<file path="src/rtl/rs_dec_pkg.sv">
// Shared definitions for the RS decoder codeword-buffer read side:
// geometry constants, the reader FSM state type, the FIFO entry layout
// and the modulo-DEPTH address helper.
package rs_dec_pkg;

    localparam int SYM_W  = 8;
    localparam int ADDR_W = 9;
    localparam int DEPTH  = 264;
    localparam int N_SYMB = 255;
    localparam int T_ERR  = 8;
    localparam int K      = N_SYMB - 2 * T_ERR;
    localparam int FIFO_D = 4;

    localparam int IDX_W   = 8;
    localparam int CNT_W   = $clog2(FIFO_D + 1);
    localparam int TAB_W   = $clog2(T_ERR);
    localparam int ERR_C_W = $clog2(T_ERR + 1);
    localparam int ENTRY_W = SYM_W + 2;

    typedef enum logic [1:0] {
        IDLE,
        READ,
        DRAIN
    } state_t;

    // One FIFO entry: framing flags travel with the corrected symbol.
    typedef struct packed {
        logic             sop;
        logic             eop;
        logic [SYM_W-1:0] data;
    } entry_t;

    // base + idx folded back into the RAM; base < DEPTH and idx < DEPTH,
    // so one conditional subtraction is enough.
    function automatic logic [ADDR_W-1:0] wrap_add(input logic [ADDR_W-1:0] base,
                                                   input logic [IDX_W-1:0]  idx);
        logic [ADDR_W:0] sum;
        sum = {1'b0, base} + {{(ADDR_W + 1 - IDX_W){1'b0}}, idx};
        if (sum >= (ADDR_W + 1)'(DEPTH))
            sum = sum - (ADDR_W + 1)'(DEPTH);
        return sum[ADDR_W-1:0];
    endfunction

endpackage

</file>
<file path="src/rtl/rs_rdr_out_fifo.sv">
// Small show-ahead FIFO between the RAM return path and the output port.
// The head entry is presented combinationally; count feeds the issue credit.
module rs_rdr_out_fifo
    import rs_dec_pkg::*;
(
    input  logic               clock,
    input  logic               reset,
    input  logic               push,
    input  logic [ENTRY_W-1:0] wr_data,
    input  logic               pop,
    output logic [ENTRY_W-1:0] rd_data,
    output logic               valid,
    output logic [CNT_W-1:0]   count
);

    localparam int PTR_W = $clog2(FIFO_D);

    logic [ENTRY_W-1:0] mem [FIFO_D];
    logic [PTR_W-1:0]   wr_ptr;
    logic [PTR_W-1:0]   rd_ptr;

    function automatic logic [PTR_W-1:0] ptr_next(input logic [PTR_W-1:0] p);
        return (p == PTR_W'(FIFO_D - 1)) ? '0 : p + 1'b1;
    endfunction

    // Storage write.
    // NOTE: the data array has no reset; pointers and count alone define
    // what is valid, and the head is masked to zero when empty.
    always_ff @(posedge clock) begin
        if (push)
            mem[wr_ptr] <= wr_data;
    end

    // Pointer and occupancy bookkeeping.
    always_ff @(posedge clock or negedge reset) begin
        if (!reset) begin
            wr_ptr <= '0;
            rd_ptr <= '0;
            count  <= '0;
        end else begin
            if (push)
                wr_ptr <= ptr_next(wr_ptr);
            if (pop)
                rd_ptr <= ptr_next(rd_ptr);
            count <= count + CNT_W'(push) - CNT_W'(pop);
        end
    end

    assign valid   = (count != '0);
    assign rd_data = valid ? mem[rd_ptr] : '0;

endmodule

</file>
<file path="src/rtl/rs_decode_ram_reader.sv">
// Read side of the RS decoder codeword buffer: issues credit-limited reads
// from the dual-port RAM, XORs error magnitudes into located symbols and
// streams the corrected codeword out with backpressure.
// Optional macro RS_RDR_PARITY_STRIP_EN: output only the K data symbols.
module rs_decode_ram_reader
    import rs_dec_pkg::*;
(
    input  logic              clock,
    input  logic              reset,
    input  logic              start,
    input  logic [ADDR_W-1:0] base_addr,
    input  logic              dec_fail,
    input  logic              err_valid,
    input  logic [7:0]        err_loc,
    input  logic [7:0]        err_mag,
    output logic [ADDR_W-1:0] rdaddress,
    output logic              rden,
    input  logic [SYM_W-1:0]  q,
    output logic [SYM_W-1:0]  out_data,
    output logic              out_valid,
    input  logic              out_ready,
    output logic              out_sop,
    output logic              out_eop,
    output logic              out_fail,
    output logic              busy,
    output logic              done
);

`ifdef RS_RDR_PARITY_STRIP_EN
    localparam logic [IDX_W-1:0] LAST_IDX = IDX_W'(K - 1);
`else
    localparam logic [IDX_W-1:0] LAST_IDX = IDX_W'(N_SYMB - 1);
`endif

    state_t              state;
    logic [ADDR_W-1:0]   base_q;
    logic [IDX_W-1:0]    idx;
    logic [IDX_W-1:0]    rd_idx;
    logic                s1_valid, s2_valid;
    logic [IDX_W-1:0]    s1_idx, s2_idx;

    logic [IDX_W-1:0]    loc_tab [T_ERR];
    logic [SYM_W-1:0]    mag_tab [T_ERR];
    logic [ERR_C_W-1:0]  err_cnt;
    logic                err_load;
    logic [SYM_W-1:0]    corr;

    logic                pop;
    logic                frame_end;
    logic [CNT_W-1:0]    fifo_count;
    logic [CNT_W:0]      occ;
    logic                credit_ok;
    entry_t              wr_entry;
    entry_t              rd_entry;

    assign pop       = out_valid & out_ready;
    assign frame_end = (state == DRAIN) & pop & out_eop;
    assign err_load  = (state == IDLE) & err_valid & (err_cnt < ERR_C_W'(T_ERR));

    // Occupancy as it will stand next cycle if nothing new is issued:
    // queued symbols plus every read still in the RAM pipeline.
    assign occ = {1'b0, fifo_count} + (CNT_W + 1)'(rden) + (CNT_W + 1)'(s1_valid)
               + (CNT_W + 1)'(s2_valid) - (CNT_W + 1)'(pop);
    assign credit_ok = (occ < (CNT_W + 1)'(FIFO_D));

    // Reader FSM with registered RAM-side and status outputs.
    always_ff @(posedge clock or negedge reset) begin
        if (!reset) begin
            state     <= IDLE;
            base_q    <= '0;
            idx       <= '0;
            rd_idx    <= '0;
            rden      <= 1'b0;
            rdaddress <= '0;
            out_fail  <= 1'b0;
            busy      <= 1'b0;
            done      <= 1'b0;
        end else begin
            rden <= 1'b0;
            done <= 1'b0;
            unique case (state)
                IDLE: begin
                    if (start) begin
                        state     <= READ;
                        base_q    <= base_addr;
                        out_fail  <= dec_fail;
                        busy      <= 1'b1;
                        rden      <= 1'b1;
                        rdaddress <= base_addr;
                        rd_idx    <= '0;
                        idx       <= IDX_W'(1);
                    end
                end
                READ: begin
                    if (credit_ok) begin
                        rden      <= 1'b1;
                        rdaddress <= wrap_add(base_q, idx);
                        rd_idx    <= idx;
                        if (idx == LAST_IDX)
                            state <= DRAIN;
                        else
                            idx <= idx + 1'b1;
                    end
                end
                DRAIN: begin
                    if (frame_end) begin
                        state <= IDLE;
                        busy  <= 1'b0;
                        done  <= 1'b1;
                    end
                end
                default: state <= IDLE;
            endcase
        end
    end

    // Two-stage tracker aligning each read's index with its RAM data.
    always_ff @(posedge clock or negedge reset) begin
        if (!reset) begin
            s1_valid <= 1'b0;
            s2_valid <= 1'b0;
            s1_idx   <= '0;
            s2_idx   <= '0;
        end else begin
            s1_valid <= rden;
            s2_valid <= s1_valid;
            s1_idx   <= rd_idx;
            s2_idx   <= s1_idx;
        end
    end

    // Correction-table fill count; cleared when the frame completes.
    always_ff @(posedge clock or negedge reset) begin
        if (!reset)
            err_cnt <= '0;
        else if (frame_end)
            err_cnt <= '0;
        else if (err_load)
            err_cnt <= err_cnt + 1'b1;
    end

    // Correction-table entries; only the first err_cnt are ever consulted.
    always_ff @(posedge clock) begin
        if (err_load) begin
            loc_tab[err_cnt[TAB_W-1:0]] <= err_loc;
            mag_tab[err_cnt[TAB_W-1:0]] <= err_mag;
        end
    end

    // XOR of every loaded magnitude whose location matches the returning index.
    // NOTE: combinational accumulation uses blocking '=' and starts from a
    // default so no latch is inferred; clocked state elsewhere uses '<='.
    always_comb begin
        corr = '0;
        for (int i = 0; i < T_ERR; i++) begin
            if ((ERR_C_W'(i) < err_cnt) && (loc_tab[i] == s2_idx))
                corr = corr ^ mag_tab[i];
        end
    end

    assign wr_entry.sop  = (s2_idx == '0);
    assign wr_entry.eop  = (s2_idx == LAST_IDX);
    assign wr_entry.data = out_fail ? q : (q ^ corr);

    rs_rdr_out_fifo u_fifo (
        .clock   (clock),
        .reset   (reset),
        .push    (s2_valid),
        .wr_data (wr_entry),
        .pop     (pop),
        .rd_data (rd_entry),
        .valid   (out_valid),
        .count   (fifo_count)
    );

    assign out_sop  = rd_entry.sop;
    assign out_eop  = rd_entry.eop;
    assign out_data = rd_entry.data;

endmodule

</file>
<file path="config.mk">
export PLATFORM = ihp-sg13g2
export DESIGN_NAME = rs_decode_ram_reader
export DESIGN_NICKNAME = d
export VERILOG_FILES = /design/src/rtl/rs_dec_pkg.sv /design/src/rtl/rs_rdr_out_fifo.sv /design/src/rtl/rs_decode_ram_reader.sv
export SDC_FILE = /design/constraint.sdc
export NUM_CORES = 1
export LEC_CHECK = 0
export BUFFER_PORTS_ARGS = -buffer_cell sg13g2_buf_2
export CORE_ASPECT_RATIO = 1.75
export CORE_MARGIN = 20
export CORE_UTILIZATION = 33
export CTS_CLUSTER_SIZE = 8
export DETAILED_ROUTE_END_ITERATION = 8
export MAX_ROUTING_LAYER = Metal4
export PLACE_DENSITY = 0.52
export REMOVE_ABC_BUFFERS = 1
export SLEW_MARGIN = 20
export SYNTH_ARGS = -nofsm -noshare
export SYNTH_HDL_FRONTEND = slang
export SYNTH_SLANG_ARGS = --single-unit
</file>
<file path="constraint.sdc">
create_clock -name clock -period 1.7 [get_ports clock]
set_clock_uncertainty 0.05 [all_clocks]
set_input_delay 0.51 -clock clock [delete_from_list [all_inputs] [get_ports clock]]
set_output_delay 0.51 -clock clock [all_outputs]
set_load 0.02 [all_outputs]
</file>
<file path="ihp-sg13g2_excerpts/config.mk">
# Excerpt of ihp-sg13g2/config.mk
# The design's config.mk overrides what is set with ?=.
export DONT_USE_CELLS += \
sg13g2_lgcp_1 \
sg13g2_sighold \
sg13g2_slgcp_1 \
sg13g2_dfrbp_2
export CORE_MARGIN ?= 17.5
export PLACE_DENSITY ?= 0.65
export MIN_ROUTING_LAYER    ?= Metal2
export MAX_ROUTING_LAYER    ?= Metal5
</file>
<file path="ihp-sg13g2_excerpts/tech.lef">
# Excerpt of ihp-sg13g2/lef/sg13g2_tech.lef
LAYER Metal2
  TYPE ROUTING ;
  DIRECTION VERTICAL ;
  PITCH 0.48 ;
  WIDTH 0.20 ;
END Metal2
LAYER Metal3
  TYPE ROUTING ;
  DIRECTION HORIZONTAL ;
  PITCH 0.42 ;
  WIDTH 0.20 ;
END Metal3
LAYER Metal4
  TYPE ROUTING ;
  DIRECTION VERTICAL ;
  PITCH 0.48 ;
  WIDTH 0.20 ;
END Metal4
LAYER Metal5
  TYPE ROUTING ;
  DIRECTION HORIZONTAL ;
  PITCH 0.42 ;
  WIDTH 0.20 ;
END Metal5
# Excerpt of ihp-sg13g2/lef/sg13g2_stdcell.lef
SITE CoreSite
  CLASS CORE ;
  SIZE 0.48 BY 3.78 ;
END CoreSite
</file>
<file path="ihp-sg13g2_excerpts/setRC.tcl">
# Excerpt of ihp-sg13g2/setRC.tcl
# Resistance in kohm and capacitance in pF, per um of wire. Final timing uses extracted values instead.
set_layer_rc -layer Metal2 -resistance 2.53519E-03 -capacitance 1.69121E-04
set_layer_rc -layer Metal3 -resistance 1.54329E-03 -capacitance 1.82832E-04
set_layer_rc -layer Metal4 -resistance 6.31424E-04 -capacitance 1.66454E-04
set_layer_rc -layer Metal5 -resistance 6.84051E-04 -capacitance 8.57431E-05
set_wire_rc -signal -resistance 2.07259E-03 -capacitance 1.73072E-04
set_wire_rc -clock -resistance 2.48603E-03 -capacitance 1.44812E-04
</file>
<file path="ihp-sg13g2_excerpts/cells.lib">
/* Parts of the Liberty data used for synthesis and timing (excerpt, values as in the source).
   Cells: for some kinds of gate, the type with the most total area after synthesis of run 1. It
   also covers part of the worst setup path after synthesis of run 1. Delay tables are given for
   some arcs of that path, cut to the rows and columns near its slews and loads. Of an arc's
   conditions, only those that set its delay on the path are kept. The other tables are samples, cut
   to their first index points. Everything else is left out. */
/* ihp-sg13g2/lib/sg13g2_stdcell_typ_1p20V_25C.lib */
library (sg13g2_stdcell_typ_1p20V_25C) {
  delay_model : table_lookup;
  capacitive_load_unit (1,pf);
  leakage_power_unit : "1pW";
  time_unit : "1ns";
  voltage_unit : "1V";
  nom_temperature : 25;
  nom_voltage : 1.2;
  operating_conditions (sg13g2_stdcell_typ_1p20V_25C) {
    process : 1;
    temperature : 25;
    voltage : 1.2;
  }
  lu_table_template (TIMING_DELAY_7x7ds1) {
    variable_1 : input_net_transition;
    variable_2 : total_output_net_capacitance;
  }
  power_lut_template (passive_POWER_7x1ds1) {
    variable_1 : input_transition_time;
  }
  cell (sg13g2_a22oi_1) {
    area : 10.8486;
    pin (Y) {
      direction : "output";
      function : "!((A1*A2)+(B1*B2))";
      max_capacitance : 0.3;
      timing () {
        related_pin : "B2";
        timing_sense : negative_unate;
        timing_type : combinational;
        when : "(A1 * !A2)";
        cell_fall (TIMING_DELAY_7x7ds1) {
          index_1 ("0.0966, 0.174, 0.3294, 0.6408");
          index_2 ("0.001, 0.0234");
          values ( \
            "0.0598503, 0.170419", \
            "0.0741788, 0.206527", \
            "0.0935818, 0.263053", \
            "0.1207, 0.346919" \
          );
        }
      }
    }
    pin (A1) {
      direction : "input";
      capacitance : 0.00310361;
      rise_capacitance : 0.00308057;
      fall_capacitance : 0.00312665;
    }
    pin (A2) {
      direction : "input";
      capacitance : 0.00309569;
      rise_capacitance : 0.00314706;
      fall_capacitance : 0.00304433;
    }
    pin (B1) {
      direction : "input";
      capacitance : 0.00303787;
      rise_capacitance : 0.00317505;
      fall_capacitance : 0.0029007;
    }
    pin (B2) {
      direction : "input";
      capacitance : 0.00301539;
      rise_capacitance : 0.00307879;
      fall_capacitance : 0.002952;
    }
  }
  cell (sg13g2_buf_2) {
    area : 9.072;
    pin (X) {
      direction : "output";
      function : "A";
      max_capacitance : 0.6;
      timing () {
        related_pin : "A";
        timing_sense : positive_unate;
        timing_type : combinational;
        cell_rise (TIMING_DELAY_7x7ds1) {
          index_1 ("0.0186, 0.0966, 0.174");
          index_2 ("0.001, 0.0468, 0.078");
          values ( \
            "0.0560683, 0.126202, 0.169967", \
            "0.0935084, 0.164723, 0.20844", \
            "0.117733, 0.190429, 0.234213" \
          );
        }
      }
    }
    pin (A) {
      direction : "input";
      capacitance : 0.00261926;
      rise_capacitance : 0.002663;
      fall_capacitance : 0.00257552;
    }
  }
  cell (sg13g2_dfrbpq_1) {
    area : 48.9888;
    cell_leakage_power : 510.516;
    pin (Q) {
      direction : "output";
      function : "IQ";
      max_capacitance : 0.3;
    }
    pin (CLK) {
      direction : "input";
      capacitance : 0.00276968;
      rise_capacitance : 0.00296935;
      fall_capacitance : 0.00253673;
      internal_power () {
        rise_power (passive_POWER_7x1ds1) {
          index_1 ("0.0186, 0.0966");
          values ( \
            "0.0110468, 0.0106605" \
          );
        }
      }
    }
    pin (D) {
      direction : "input";
      capacitance : 0.00141962;
      rise_capacitance : 0.00140953;
      fall_capacitance : 0.00142972;
    }
    pin (RESET_B) {
      direction : "input";
      capacitance : 0.00508666;
      rise_capacitance : 0.00509659;
      fall_capacitance : 0.00507838;
    }
    ff (IQ,IQN) {
      clear : "RESET_B'";
      clocked_on : "CLK";
      next_state : "D";
    }
  }
  cell (sg13g2_mux2_1) {
    area : 18.144;
    cell_leakage_power : 246.339;
    pin (X) {
      direction : "output";
      function : "(!S*A0)+(S*A1)";
      max_capacitance : 0.3;
    }
    pin (A0) {
      direction : "input";
      capacitance : 0.00278055;
      rise_capacitance : 0.00282301;
      fall_capacitance : 0.00273808;
    }
    pin (A1) {
      direction : "input";
      capacitance : 0.00288461;
      rise_capacitance : 0.0029269;
      fall_capacitance : 0.00284232;
    }
    pin (S) {
      direction : "input";
      capacitance : 0.00505031;
      rise_capacitance : 0.00509659;
      fall_capacitance : 0.00500403;
    }
  }
  cell (sg13g2_nand2_1) {
    area : 7.2576;
    cell_leakage_power : 81.2456;
    pin (Y) {
      direction : "output";
      function : "!(A*B)";
      max_capacitance : 0.3;
    }
    pin (A) {
      direction : "input";
      capacitance : 0.00288593;
      rise_capacitance : 0.00292764;
      fall_capacitance : 0.00284422;
    }
    pin (B) {
      direction : "input";
      capacitance : 0.00297812;
      rise_capacitance : 0.00309603;
      fall_capacitance : 0.0028602;
    }
  }
  cell (sg13g2_nor3_1) {
    area : 9.072;
    pin (Y) {
      direction : "output";
      function : "!(A+B+C)";
      max_capacitance : 0.3;
      timing () {
        related_pin : "B";
        timing_sense : negative_unate;
        timing_type : combinational;
        cell_rise (TIMING_DELAY_7x7ds1) {
          index_1 ("0.0186, 0.0966");
          index_2 ("0.001, 0.0234");
          values ( \
            "0.0713288, 0.270165", \
            "0.0964829, 0.298894" \
          );
        }
      }
    }
    pin (A) {
      direction : "input";
      capacitance : 0.00301098;
      rise_capacitance : 0.00297013;
      fall_capacitance : 0.00305182;
    }
    pin (B) {
      direction : "input";
      capacitance : 0.00302226;
      rise_capacitance : 0.00301265;
      fall_capacitance : 0.00303188;
    }
    pin (C) {
      direction : "input";
      capacitance : 0.00289876;
      rise_capacitance : 0.00297618;
      fall_capacitance : 0.00282134;
    }
  }
  cell (sg13g2_o21ai_1) {
    area : 9.072;
    pin (Y) {
      direction : "output";
      function : "!((A1+A2)*B1)";
      max_capacitance : 0.3;
      timing () {
        related_pin : "A1";
        timing_sense : negative_unate;
        timing_type : combinational;
        cell_rise (TIMING_DELAY_7x7ds1) {
          index_1 ("0.0966, 0.174");
          index_2 ("0.001, 0.0234");
          values ( \
            "0.0953483, 0.256032", \
            "0.113884, 0.283765" \
          );
        }
      }
    }
    pin (A1) {
      direction : "input";
      capacitance : 0.00337155;
      rise_capacitance : 0.00346418;
      fall_capacitance : 0.00327892;
    }
    pin (A2) {
      direction : "input";
      capacitance : 0.0033406;
      rise_capacitance : 0.00352754;
      fall_capacitance : 0.00315366;
    }
    pin (B1) {
      direction : "input";
      capacitance : 0.00320963;
      rise_capacitance : 0.00329962;
      fall_capacitance : 0.00311964;
    }
  }
  cell (sg13g2_xnor2_1) {
    area : 14.5152;
    cell_leakage_power : 194.767;
    pin (Y) {
      direction : "output";
      function : "!(A^B)";
      max_capacitance : 0.3;
    }
    pin (A) {
      direction : "input";
      capacitance : 0.00562179;
      rise_capacitance : 0.00565498;
      fall_capacitance : 0.0055886;
    }
    pin (B) {
      direction : "input";
      capacitance : 0.00508831;
      rise_capacitance : 0.00510961;
      fall_capacitance : 0.00506701;
    }
  }
}
</file>
# Cells and area after synthesis of run 1, for the excerpt's cell types
[synth_cell_usage]
columns = ["cell", "count", "total_area_um2"]
rows = [
  ["dfrbpq_1", 237, 11610.3],
  ["mux2_1", 143, 2594.6],
  ["xnor2_1", 122, 1770.9],
  ["nand2_1", 135, 979.8],
  ["o21ai_1", 70, 635.0],
  ["nor3_1", 17, 154.2],
  ["buf_2", 14, 127.0],
  ["a22oi_1", 6, 65.1],
  ["other types (28)", 362, 3806.6],
  ["all cells", 1106, 21743.5],
]

# Slew, load and delay along the worst setup path after synthesis of run 1
# OpenSTA, ideal clock, no wires.
[synth_launch]
kind = "input to register"
input_arrival_ns = 0.5100
[synth_arcs]
columns = ["cell", "pins", "edge_in_out", "in_slew_ns", "load_cap_pF", "cell_delay_ns", "out_arrival_ns"]
rows = [
  ["buf_2", "A -> X", "rise -> rise", 0.0000, 0.0227, 0.0802, 0.5902],
  ["inv_1", "A -> Y", "rise -> fall", 0.0566, 0.0030, 0.0354, 0.6256],
  ["nor3_1", "B -> Y", "fall -> rise", 0.0234, 0.0121, 0.1717, 0.7973],
  ["a22oi_1", "B2 -> Y", "rise -> fall", 0.1890, 0.0118, 0.1413, 0.9386],
  ["o21ai_1", "A1 -> Y", "fall -> rise", 0.1209, 0.0026, 0.1125, 1.0511],
  ["and4_1", "D -> X", "rise -> rise", 0.0710, 0.0113, 0.1967, 1.2478],
  ["nand3_1", "C -> Y", "rise -> fall", 0.0708, 0.0136, 0.1525, 1.4003],
  ["nor3_1", "C -> Y", "fall -> rise", 0.1478, 0.0051, 0.1302, 1.5305],
  ["xnor2_1", "B -> Y", "rise -> rise", 0.1212, 0.0030, 0.1132, 1.6437],
  ["nor2_1", "B -> Y", "rise -> fall", 0.0719, 0.0014, 0.0378, 1.6815],
]
[synth_path_end]
arrival_time_ns = 1.6815
required_ns = 1.5255
path_slack_ns = -0.1560

==> results of run 1 <==
[sequential cells by signal (all words and copies together) (netlist names), 2 cells and up]
register,cells
idx,8
u_fifo.rd_ptr,2
u_fifo.wr_ptr,2
s2_idx,8
mag_tab,64
rd_idx,8
loc_tab,64
u_fifo.mem,40
s1_idx,8
base_q,9
state,2
u_fifo.count,3
err_cnt,4
rdaddress,9
[final timing paths]
| kind | from | endpoint | slack [ps] |
|---|---|---|---|
| hold / removal | s1_idx[6]$_DFF_PN0_ | s2_idx[6]$_DFF_PN0_ | 140 |
| hold reg to reg | s1_idx[6]$_DFF_PN0_ | s2_idx[6]$_DFF_PN0_ | 140 |
| setup reg to reg | s2_idx[4]$_DFF_PN0_ | u_fifo.mem[1][2]$_DFFE_PP_ | -260 |
| setup / recovery | s2_idx[4]$_DFF_PN0_ | u_fifo.mem[1][2]$_DFFE_PP_ | -260 |
| max in group asynchronous | reset | s1_idx[0]$_DFF_PN0_ | 750 |
| min in group asynchronous | reset | rden$_DFF_PN0_ | 470 |
[metal layers]
layer | up-vias | part of all wire, %
Metal4 | 0 | 2.5
Metal5 | - | 0
Metal1 | 4708 | -
Metal2 | 4002 | 61
Metal3 | 122 | 37
[layout make-up]
| type | instances | area (um^2) |
|---|---|---|
| inverter | 27 | 147 |
| timing repair buffer | 349 | 3720 |
| sequential | 237 | 11600 |
| multi-input combinational | 752 | 9440 |
| clock buffer | 42 | 1880 |
| tie | 168 | 1220 |
| fill | 3885 | 37000 |
[report_power, final]
part | internal, mW | switching (mW)
Clock | 3.55 | 1.73
Combinational | 2.80 | 2.68
Sequential | 9.03 | 0.458
Total | 15.4 | 4.87
[cells in the final DEF (no fill, tap or decap), drive strengths merged]
master    n
buf     391
nor2b    11
inv      27
dfrbpq  237
nand3    27
nor4     11
a22oi     6
xor2     33
mux2    143
a21oi    27
and3      3
nand2   135
or4       2
and4      4
a221oi   10
nand2b    8
a21o      5
nand4    13
xnor2   122
tiehi   168
nand3b    8
and2     18
mux4     10
or3       7
nor2     51
or2      10
nor3     18
o21ai    70
[stage by stage]
stage	power (mW)	util (%)
final	20.3	43.1
after global routing	21.2	43.1
after CTS	20.2	42.7
after detailed placement	14.4	38.8
after global placement	14.3	38.8
after floorplan	12.2	-
[repair_timing]
item,4_1_cts,5_1_grt
gates resized for setup,62,42
hold buffers,0,0
setup endpoints to repair,49,56
pin swaps,72,91
setup buffers,40,10
[logic make-up (layout without fill, tap and decap cells)]
| kind of cell | after synthesis | after routing | synth area share [%] |
|---|---|---|---|
| AOI/OAI and AO/OA | 118 | 118 | 5.33 |
| buffers and inverters | 116 | 418 | 4.18 |
| other | 1 | 168 | 0.0334 |
| and+or+nand+nor | 326 | 326 | 13.0 |
| muxes | 153 | 153 | 13.7 |
| xor gates and xnor gates | 155 | 155 | 10.3 |
| DFF | 237 | 237 | 53.4 |
==> impl_metrics.csv, run 1 <==
group,metric,value,unit
timing,worst_pin_slew,403,ps
pwr,ir_worst_vdd,32.4,mV
routing,dr_total_vias,8832,
place,place_hpwl,34800,um
layout,finalInstanceArea,28000,um^2
timing,fin_crit,1960,ps
clock_network,clock_sinks,237,
clock_network,clock_latency,270,ps
setup_path,critical_path.startpoint_type,"flip-flop",
hold_path,min_path_type,"flip-flop to flip-flop",
layout,final_cells,1575,
global_route,grt_util_all_layers,9.40,%
floorplan,die-width,234,um
job,maxCapViolCount,0,
synthesis,synth_area_leaders,"dfrbpq_1 53%, mux2_1 12%, xnor2_1 8.1%",
layout,fin_nets,1613,
setup_path,cp_common_cell,"xnor2_1",
setup_path,cp.arrival,2040,ps
clock_network,clkTransAtPathRegs,20,ps
floorplan,placementRows,89,
pwr,p_leak,2500,nW
synthesis,synth_ff_type,"dfrbpq_1",
timing,slew_headroom,83.9,%
setup_path,r2r_cells,13,
floorplan,io_pins,63,
timing,fin_crit_sh,115,%
global_route,grt_max_degree,9,
synthesis,yosys_warnings,1,
timing,setup_tns,-8010,ps
routing,drc,0,
setup_path,path_cells,"buf_8 -> xor2_1 -> nor4_2 -> buf_2 -> and3_1 -> buf_8 -> nand2_2 -> xor2_1 -> xnor2_1 -> xnor2_1 -> nor2_1 -> xnor2_1 -> o21ai_1",
timing,hold_viol,0,
timing,setup_ws,-263,ps
global_route,use_metal2,18.9,%
hold_path,min_path_cells,0,
layout,antenna_cells,0,
routing,metal4_length,1140,um
clock_network,cts.path.max_buffers,3,
clock_network,cts_root_buf,"buf_16",
synthesis,avgSynthCellArea,19.7,um^2
setup_path,critPathKind,"flip-flop to flip-flop",
global_route,grt.busiest_layer,"Metal2",
routing,wl_metal3,16500,um
setup_path,critPathCaptureType,"flip-flop",
setup_path,crit_fanout,7,
setup_path,cpMaxStageDelayCell,"xnor2_1",
pwr,power_density,722,nW/um^2
synthesis,ys_ff_latch,237,
floorplan,initial_core_util,33.4,%
floorplan,core,65100,um^2
synthesis,syn_area,21700,um^2
place,postPlaceCellArea,25200,um^2
routing,drt-metal2-wl,27200,um
place,place_ws,-388,ps
global_route,use_metal4,0.211,%
routing,antenna_left,0,
synthesis,yosysUniqueCellTypes,36,
timing,max_freq,0.509,GHz
global_route,grt_first_pass_wirelength,67700,um
setup_path,crit_family,"XOR/XNOR gates",
floorplan,tap_cells,0,
clock_network,cts_tree,"built",
synthesis,synth_commonest_cells,"237 x dfrbpq_1, 143 x mux2_1, 135 x nand2_1",
timing,rsz0062_at_grt,"true",
layout,drive_gt1_share,17.7,%
place,gp_congestion,0.602,
place,dp_cells,1496,
synthesis,yosysSeqAreaShare,53.4,%
global_route,grtUsagemetal3,9.12,%
synthesis,synth_top_area_share,53.4,%
layout,areaGrowthSynthToFinish,29.0,%
timing,drv_fanout,0,
global_route,antenna_found_initial,0,
status,violations,"negative setup slack",
timing,hold_ws,137,ps
timing,setup_violations,38,
routing,finalWirelength,44800,um
status,outcome,"finished, violations left",
routing,dr.pass1.iters,4,
timing,final_max_slew_viol_count,0,
routing,drt_iter0_drc,373,
clock_network,numCtsBuffers,39,
synthesis,synth_top_area_cell,"dfrbpq_1",
synthesis,yosysMostFrequentCell,"dfrbpq_1",
global_route,first_global_vias,9351,
place,portBuffers,62,
synthesis,syn_inst,1106,
floorplan,die-height,380,um
routing,routedWlPerCell,28.4,um
routing,vias_per_cell,5.61,
setup_path,cp_num_cells,13,
floorplan,fp.dieArea,88800,um^2
global_route,gr-total-overflow,0,
setup_path,cp.buffers_inverters,3,
setup_path,cp.required,1780,ps
setup_path,slowest_delay,220,ps
clock_network,cts_max_level,3,
No activity file was read; power rests on OpenSTA's default activity.
==> run 2: changes to the inputs <==
--- a/config.mk
+++ b/config.mk
@@ -14,6 +14,7 @@
 export MAX_ROUTING_LAYER = Metal4
 export PLACE_DENSITY = 0.52
 export REMOVE_ABC_BUFFERS = 1
+export SKIP_CTS_REPAIR_TIMING = 1
 export SLEW_MARGIN = 20
 export SYNTH_ARGS = -nofsm -noshare
 export SYNTH_HDL_FRONTEND = slang
==> run 2 against run 1 <==
The flow still finishes with violations (negative setup slack). Via count about the same. Highest routed layer unchanged. Routed wire length down 0.58%. Global-route usage down 0.14 points. Power down 1.2%. Maximum frequency down 1.4%. Critical path depth unchanged. Combinational power down 4.4%. Critical path type unchanged. Register-to-register slack worse by 30 ps. Die area unchanged.
==> impl_metrics.csv, run 2 (synthesized netlist as in run 1, its figures left out) <==
group,metric,value,unit
status,outcome,"finished, violations left",
status,violations,"negative setup slack",
setup_path,cp_num_cells,13,
floorplan,placementRows,89,
routing,dr.pass1.iters,4,
layout,n_fill_cell,3905,
timing,hold_ws,139,ps
global_route,grt_first_pass_wirelength,66600,um
clock_network,cts_tree,"built",
timing,max_freq,0.502,GHz
pwr,pwr-share-clk,26.4,%
routing,drt-metal2-wl,26700,um
layout,final_cells,1565,
place,place_hpwl,34800,um
layout,areaGrowthSynthToFinish,28.0,%
setup_path,slowest_delay,240,ps
layout,layout.cells.most_common_list,"225 x dfrbpq_1, 180 x buf_1, 168 x tiehi, 143 x mux2_1, 122 x xnor2_1",
clock_network,clock_sinks,237,
hold_path,min_path_type,"flip-flop to flip-flop",
routing,highest_layer,"Metal4",
timing,setup_violations,38,
global_route,grt_max_degree,9,
setup_path,critical_path.startpoint_type,"flip-flop",
routing,metal4_length,1230,um
setup_path,path_cells,"buf_8 -> xnor2_1 -> nand4_1 -> buf_2 -> nor4_2 -> buf_8 -> nand2_2 -> xnor2_1 -> xnor2_1 -> xnor2_1 -> nor2_2 -> xnor2_1 -> o21ai_1",
clock_network,cts.path.max_buffers,3,
pwr,power.switching,4.82,mW
timing,drv_fanout,0,
setup_path,crit_family,"XOR/XNOR gates",
clock_network,clkTransAtPathRegs,20,ps
setup_path,critPathCaptureType,"flip-flop",
timing,fin_crit_sh,117,%
clock_network,cts_root_buf,"buf_16",
layout,drive_gt1_share,16.9,%
pwr,power_switching_share,24.1,%
layout,finalInstanceArea,27800,um^2
layout,mostFrequentLayoutCell,"dfrbpq_1",
place,portBuffers,62,
timing,rsz0062_at_grt,"true",
routing,vias_per_cell,5.64,
setup_path,cp.buffers_inverters,3,
floorplan,io_pins,63,
routing,drc,0,
place,dp_cells,1496,
timing,final_max_slew_viol_count,0,
global_route,antenna_found_initial,0,
routing,antenna_left,0,
setup_path,r2r_cells,13,
pwr,p_leak,2510,nW
global_route,gr-total-overflow,0,
pwr,power_frac_seq,47.4,%
routing,drt_iter0_drc,385,
pwr,power.internal,15.2,mW
floorplan,die-width,234,um
floorplan,core,65100,um^2
timing,fin_crit,1990,ps
timing,worst_pin_slew,411,ps
floorplan,fp.dieArea,88800,um^2
setup_path,critPathKind,"flip-flop to flip-flop",
setup_path,cp.required,1780,ps
pwr,power_density,719,nW/um^2
job,maxCapViolCount,0,
layout,fin_nets,1603,
place,postPlaceCellArea,25200,um^2
floorplan,tap_cells,0,
routing,wl_metal3,16500,um
setup_path,cp.arrival,2070,ps
clock_network,clock_latency,270,ps
pwr,total_power,20.0,mW
pwr,ir_worst_vdd,32.4,mV
setup_path,cp_common_cell,"xnor2_1",
floorplan,die-height,380,um
routing,dr_total_vias,8825,
place,gp_congestion,0.602,
timing,slew_headroom,83.6,%
timing,setup_ws,-291,ps
clock_network,numCtsBuffers,39,
global_route,grt_util_all_layers,9.25,%
hold_path,min_path_cells,0,
setup_path,cpMaxStageDelayCell,"xnor2_1",
pwr,combPwrFrac,26.2,%
clock_network,cts_max_level,3,
routing,routedWlPerCell,28.4,um
floorplan,initial_core_util,33.4,%
layout,antenna_cells,0,
timing,hold_viol,0,
routing,finalWirelength,44500,um
global_route,first_global_vias,9211,
setup_path,crit_fanout,6,
==> run 2: cell count changes in the layout (fill, tap and decap cells not counted), sizes merged <==
cell  change
buf      -10
==> run 2: layer usage <==
metal | GRT usage, % | up-vias
Metal5 | - | -
Metal1 | - | 4685
Metal4 | 0.220 | 0
Metal3 | 9.04 | 134
Metal2 | 18.6 | 4006
==> run 2: power by group through the flow <==
stage / registers (mW) / clock network [mW] / logic (mW)
after floorplan: 9.64 / 0 / 2.58
after detailed placement: 9.54 / 0 / 4.85
after CTS: 9.48 / 5.37 / 4.89
final: 9.48 / 5.28 / 5.25
after global placement: 9.51 / 0 / 4.84
after global routing: 9.57 / 5.58 / 5.75
==> run 2: worst paths after layout <==
kind	from	to	slack (ps)
setup / recovery	s2_idx[7]$_DFF_PN0_	u_fifo.mem[2][3]$_DFFE_PP_	-290
hold / removal	s1_idx[6]$_DFF_PN0_	s2_idx[6]$_DFF_PN0_	140
setup reg to reg	s2_idx[7]$_DFF_PN0_	u_fifo.mem[2][3]$_DFFE_PP_	-290
hold reg to reg	s1_idx[6]$_DFF_PN0_	s2_idx[6]$_DFF_PN0_	140
max in group asynchronous	reset	s1_idx[0]$_DFF_PN0_	750
min in group asynchronous	reset	rden$_DFF_PN0_	470
==> run 2: final cells by class <==
type                    instances  area (um^2)  share of cell area (%)
inverters                      27          147                   0.528
multi-input cells             752         9420                    33.9
tie cells                     168         1220                    4.38
clock buffers                  42         1880                    6.77
flip-flops and latches        237        11600                    41.8
repair buffers                339         3530                    12.7
==> run 2: through the flow <==
step,TNS [ps],utilization [%],worst slack [ps]
after global placement,-14440,38.8,-396
final,-9150,42.8,-291
after CTS,-14530,41.7,-377
after detailed placement,-15330,38.8,-388
after floorplan,-19580,-,-495
after global routing,-14010,42.8,-430
==> run 3: changes to the inputs <==
--- a/config.mk
+++ b/config.mk
@@ -19,3 +19,4 @@
 export SYNTH_ARGS = -nofsm -noshare
 export SYNTH_HDL_FRONTEND = slang
 export SYNTH_SLANG_ARGS = --single-unit
+export TNS_END_PERCENT = 20
==> run 3 against run 2 <==
The run still ends with negative setup slack unresolved. Die area unchanged. Combinational power down 4%. Flip-flop and latch count unchanged. Final area down 0.93%. Global-route usage unchanged. First-iteration DRC count down 4.7%. Register-to-register slack about the same. Worst hold slack about the same. Critical endpoint is now u_fifo.mem[1][2]$_DFFE_PP_. Highest routed layer unchanged.
==> impl_metrics.csv, run 3 (synthesized netlist as in run 1, its figures left out) <==
group,metric,value,unit
status,outcome,"finished, violations left",
status,violations,"negative setup slack",
global_route,grt_util_all_layers,9.25,%
place,portBuffers,62,
floorplan,io_pins,63,
layout,n_fill_cell,3908,
layout,fin_nets,1590,
layout,mostFrequentLayoutCell,"dfrbpq_1",
routing,routedWlPerCell,28.5,um
pwr,power_density,719,nW/um^2
floorplan,die-height,380,um
setup_path,startpoint,"s2_idx[4]$_DFF_PN0_",
clock_network,clock_latency,270,ps
clock_network,cts.path.max_buffers,3,
pwr,total_power,19.8,mW
timing,slew_headroom,84.0,%
layout,drive_gt1_share,15.9,%
timing,fin_crit,1990,ps
timing,setup_violations,38,
setup_path,cp.required,1780,ps
clock_network,cts_root_buf,"buf_16",
place,gp_congestion,0.602,
pwr,ir_worst_vdd,32.3,mV
place,dp_cells,1496,
routing,finalWirelength,44300,um
timing,drv_fanout,0,
routing,drt_iter0_drc,367,
layout,post-route-util,42.4,%
layout,final_cells,1552,
place,place_ws,-388,ps
timing,worst_pin_slew,400,ps
timing,max_freq,0.502,GHz
setup_path,cp.arrival,2070,ps
routing,dr.pass1.iters,4,
job,maxCapViolCount,0,
floorplan,tap_cells,0,
global_route,use_metal2,18.6,%
clock_network,cts_max_level,3,
floorplan,die-width,234,um
global_route,grt_max_degree,9,
routing,dr_total_vias,8714,
global_route,grt_first_pass_wirelength,66600,um
routing,vias_per_cell,5.61,
global_route,grtUsagemetal3,9.04,%
setup_path,worstReg2RegStart,"s2_idx[4]$_DFF_PN0_",
setup_path,cp-endpoint,"u_fifo.mem[1][2]$_DFFE_PP_",
hold_path,min_path_type,"flip-flop to flip-flop",
place,place_hpwl,34800,um
setup_path,crit_fanout,7,
setup_path,reg2reg_slack,-290,ps
floorplan,placementRows,89,
setup_path,critPathKind,"flip-flop to flip-flop",
setup_path,critical_path.startpoint_type,"flip-flop",
floorplan,initial_core_util,33.4,%
pwr,power_frac_seq,47.9,%
clock_network,clkTransAtPathRegs,20,ps
routing,drc,0,
floorplan,core,65100,um^2
global_route,grt.busiest_layer,"Metal2",
pwr,p_leak,2520,nW
timing,fin_crit_sh,117,%
timing,final_max_slew_viol_count,0,
pwr,power_switching_share,24.0,%
setup_path,critPathCaptureType,"flip-flop",
routing,antenna_left,0,
floorplan,fp.dieArea,88800,um^2
setup_path,r2r_cells,13,
pwr,power.internal,15.1,mW
timing,setup_ws,-292,ps
global_route,gr-total-overflow,0,
clock_network,numCtsBuffers,39,
global_route,first_global_vias,9211,
setup_path,r2r-end,"u_fifo.mem[1][2]$_DFFE_PP_",
layout,areaGrowthSynthToFinish,26.8,%
global_route,use_metal4,0.220,%
pwr,combPwrFrac,25.5,%
timing,rsz0062_at_grt,"true",
pwr,power.switching,4.76,mW
layout,antenna_cells,0,
pwr,pwr-share-clk,26.6,%
timing,hold_viol,0,
clock_network,cts_tree,"built",
layout,layout.cells.most_common_list,"227 x dfrbpq_1, 173 x buf_1, 168 x tiehi, 143 x mux2_1, 122 x xnor2_1",
clock_network,clock_sinks,237,
global_route,antenna_found_initial,0,
-- run 3: cell types whose count changed in the layout (fill, tap and decap cells not counted), moves of 2 or more --
cell | before | now
buf_1 | 180 | 173
nand2_1 | 114 | 121
nand2_2 | 21 | 14
buf_8 | 41 | 36
dfrbpq_1 | 225 | 227
dfrbpq_2 | 12 | 10
-- run 3: cell type report --
class                      instances  area [um^2]  area share [%]
clock buffer                      42         1880            6.83
tie                              168         1220            4.42
timing repair buffer             326         3320            12.0
sequential                       237        11600            42.2
inverter                          27          147           0.533
multi-input combinational        752         9380            34.0
-- run 3: layer usage --
metal | vias to the layer above | wire length (um) | part of all wire [%]
Metal3 | 132 | 16400 | 37
Metal5 | - | 0 | 0
Metal2 | 3928 | 26600 | 60
Metal1 | 4654 | - | -
Metal4 | 0 | 1290 | 2.9
-- run 3: per-stage QoR --
| step | setup TNS [ps] | instance area [um^2] | hold slack [ps] |
|---|---|---|---|
| 2_1_floorplan | -19580 | 22200 | 134 |
| 3_3_place_gp | -14440 | 25200 | 136 |
| 3_5_place_dp | -15330 | 25200 | 134 |
| 4_1_cts | -14530 | 27100 | 129 |
| 5_1_grt | -14250 | 27600 | 119 |
| 6_report | -9030 | 27600 | 139 |
-- run 3: worst min path at each step --
stage,startpoint,endpoint,slack [ps],cells past startpoint
detailed placement,s1_idx[3]$_DFF_PN0_,s2_idx[3]$_DFF_PN0_,130,0
global placement,s1_idx[7]$_DFF_PN0_,s2_idx[7]$_DFF_PN0_,140,0
CTS,s1_idx[6]$_DFF_PN0_,s2_idx[6]$_DFF_PN0_,130,0
global route,s1_idx[6]$_DFF_PN0_,s2_idx[6]$_DFF_PN0_,120,0
finish,s1_idx[6]$_DFF_PN0_,s2_idx[6]$_DFF_PN0_,140,0
floorplan,s1_idx[0]$_DFF_PN0_,s2_idx[0]$_DFF_PN0_,130,0
-- run 3: power groups by stage --
stage	logic [mW]	clock network, mW	registers, mW
2_1_floorplan	2.58	0	9.64
5_1_grt	5.56	5.58	9.58
4_1_cts	4.89	5.37	9.48
6_report	5.06	5.28	9.48
3_5_place_dp	4.85	0	9.54
3_3_place_gp	4.84	0	9.51
-- run 3: critical path: stages (launching register included) --
cell,delay [ps]
dfrbpq_1,180
buf_8,90
xor2_1,120
nor4_2,160
buf_2,120
and3_1,140
buf_8,90
nand2_1,70
xor2_1,140
xnor2_1,130
xnor2_1,210
nor2_1,80
xnor2_1,160
o21ai_1,120
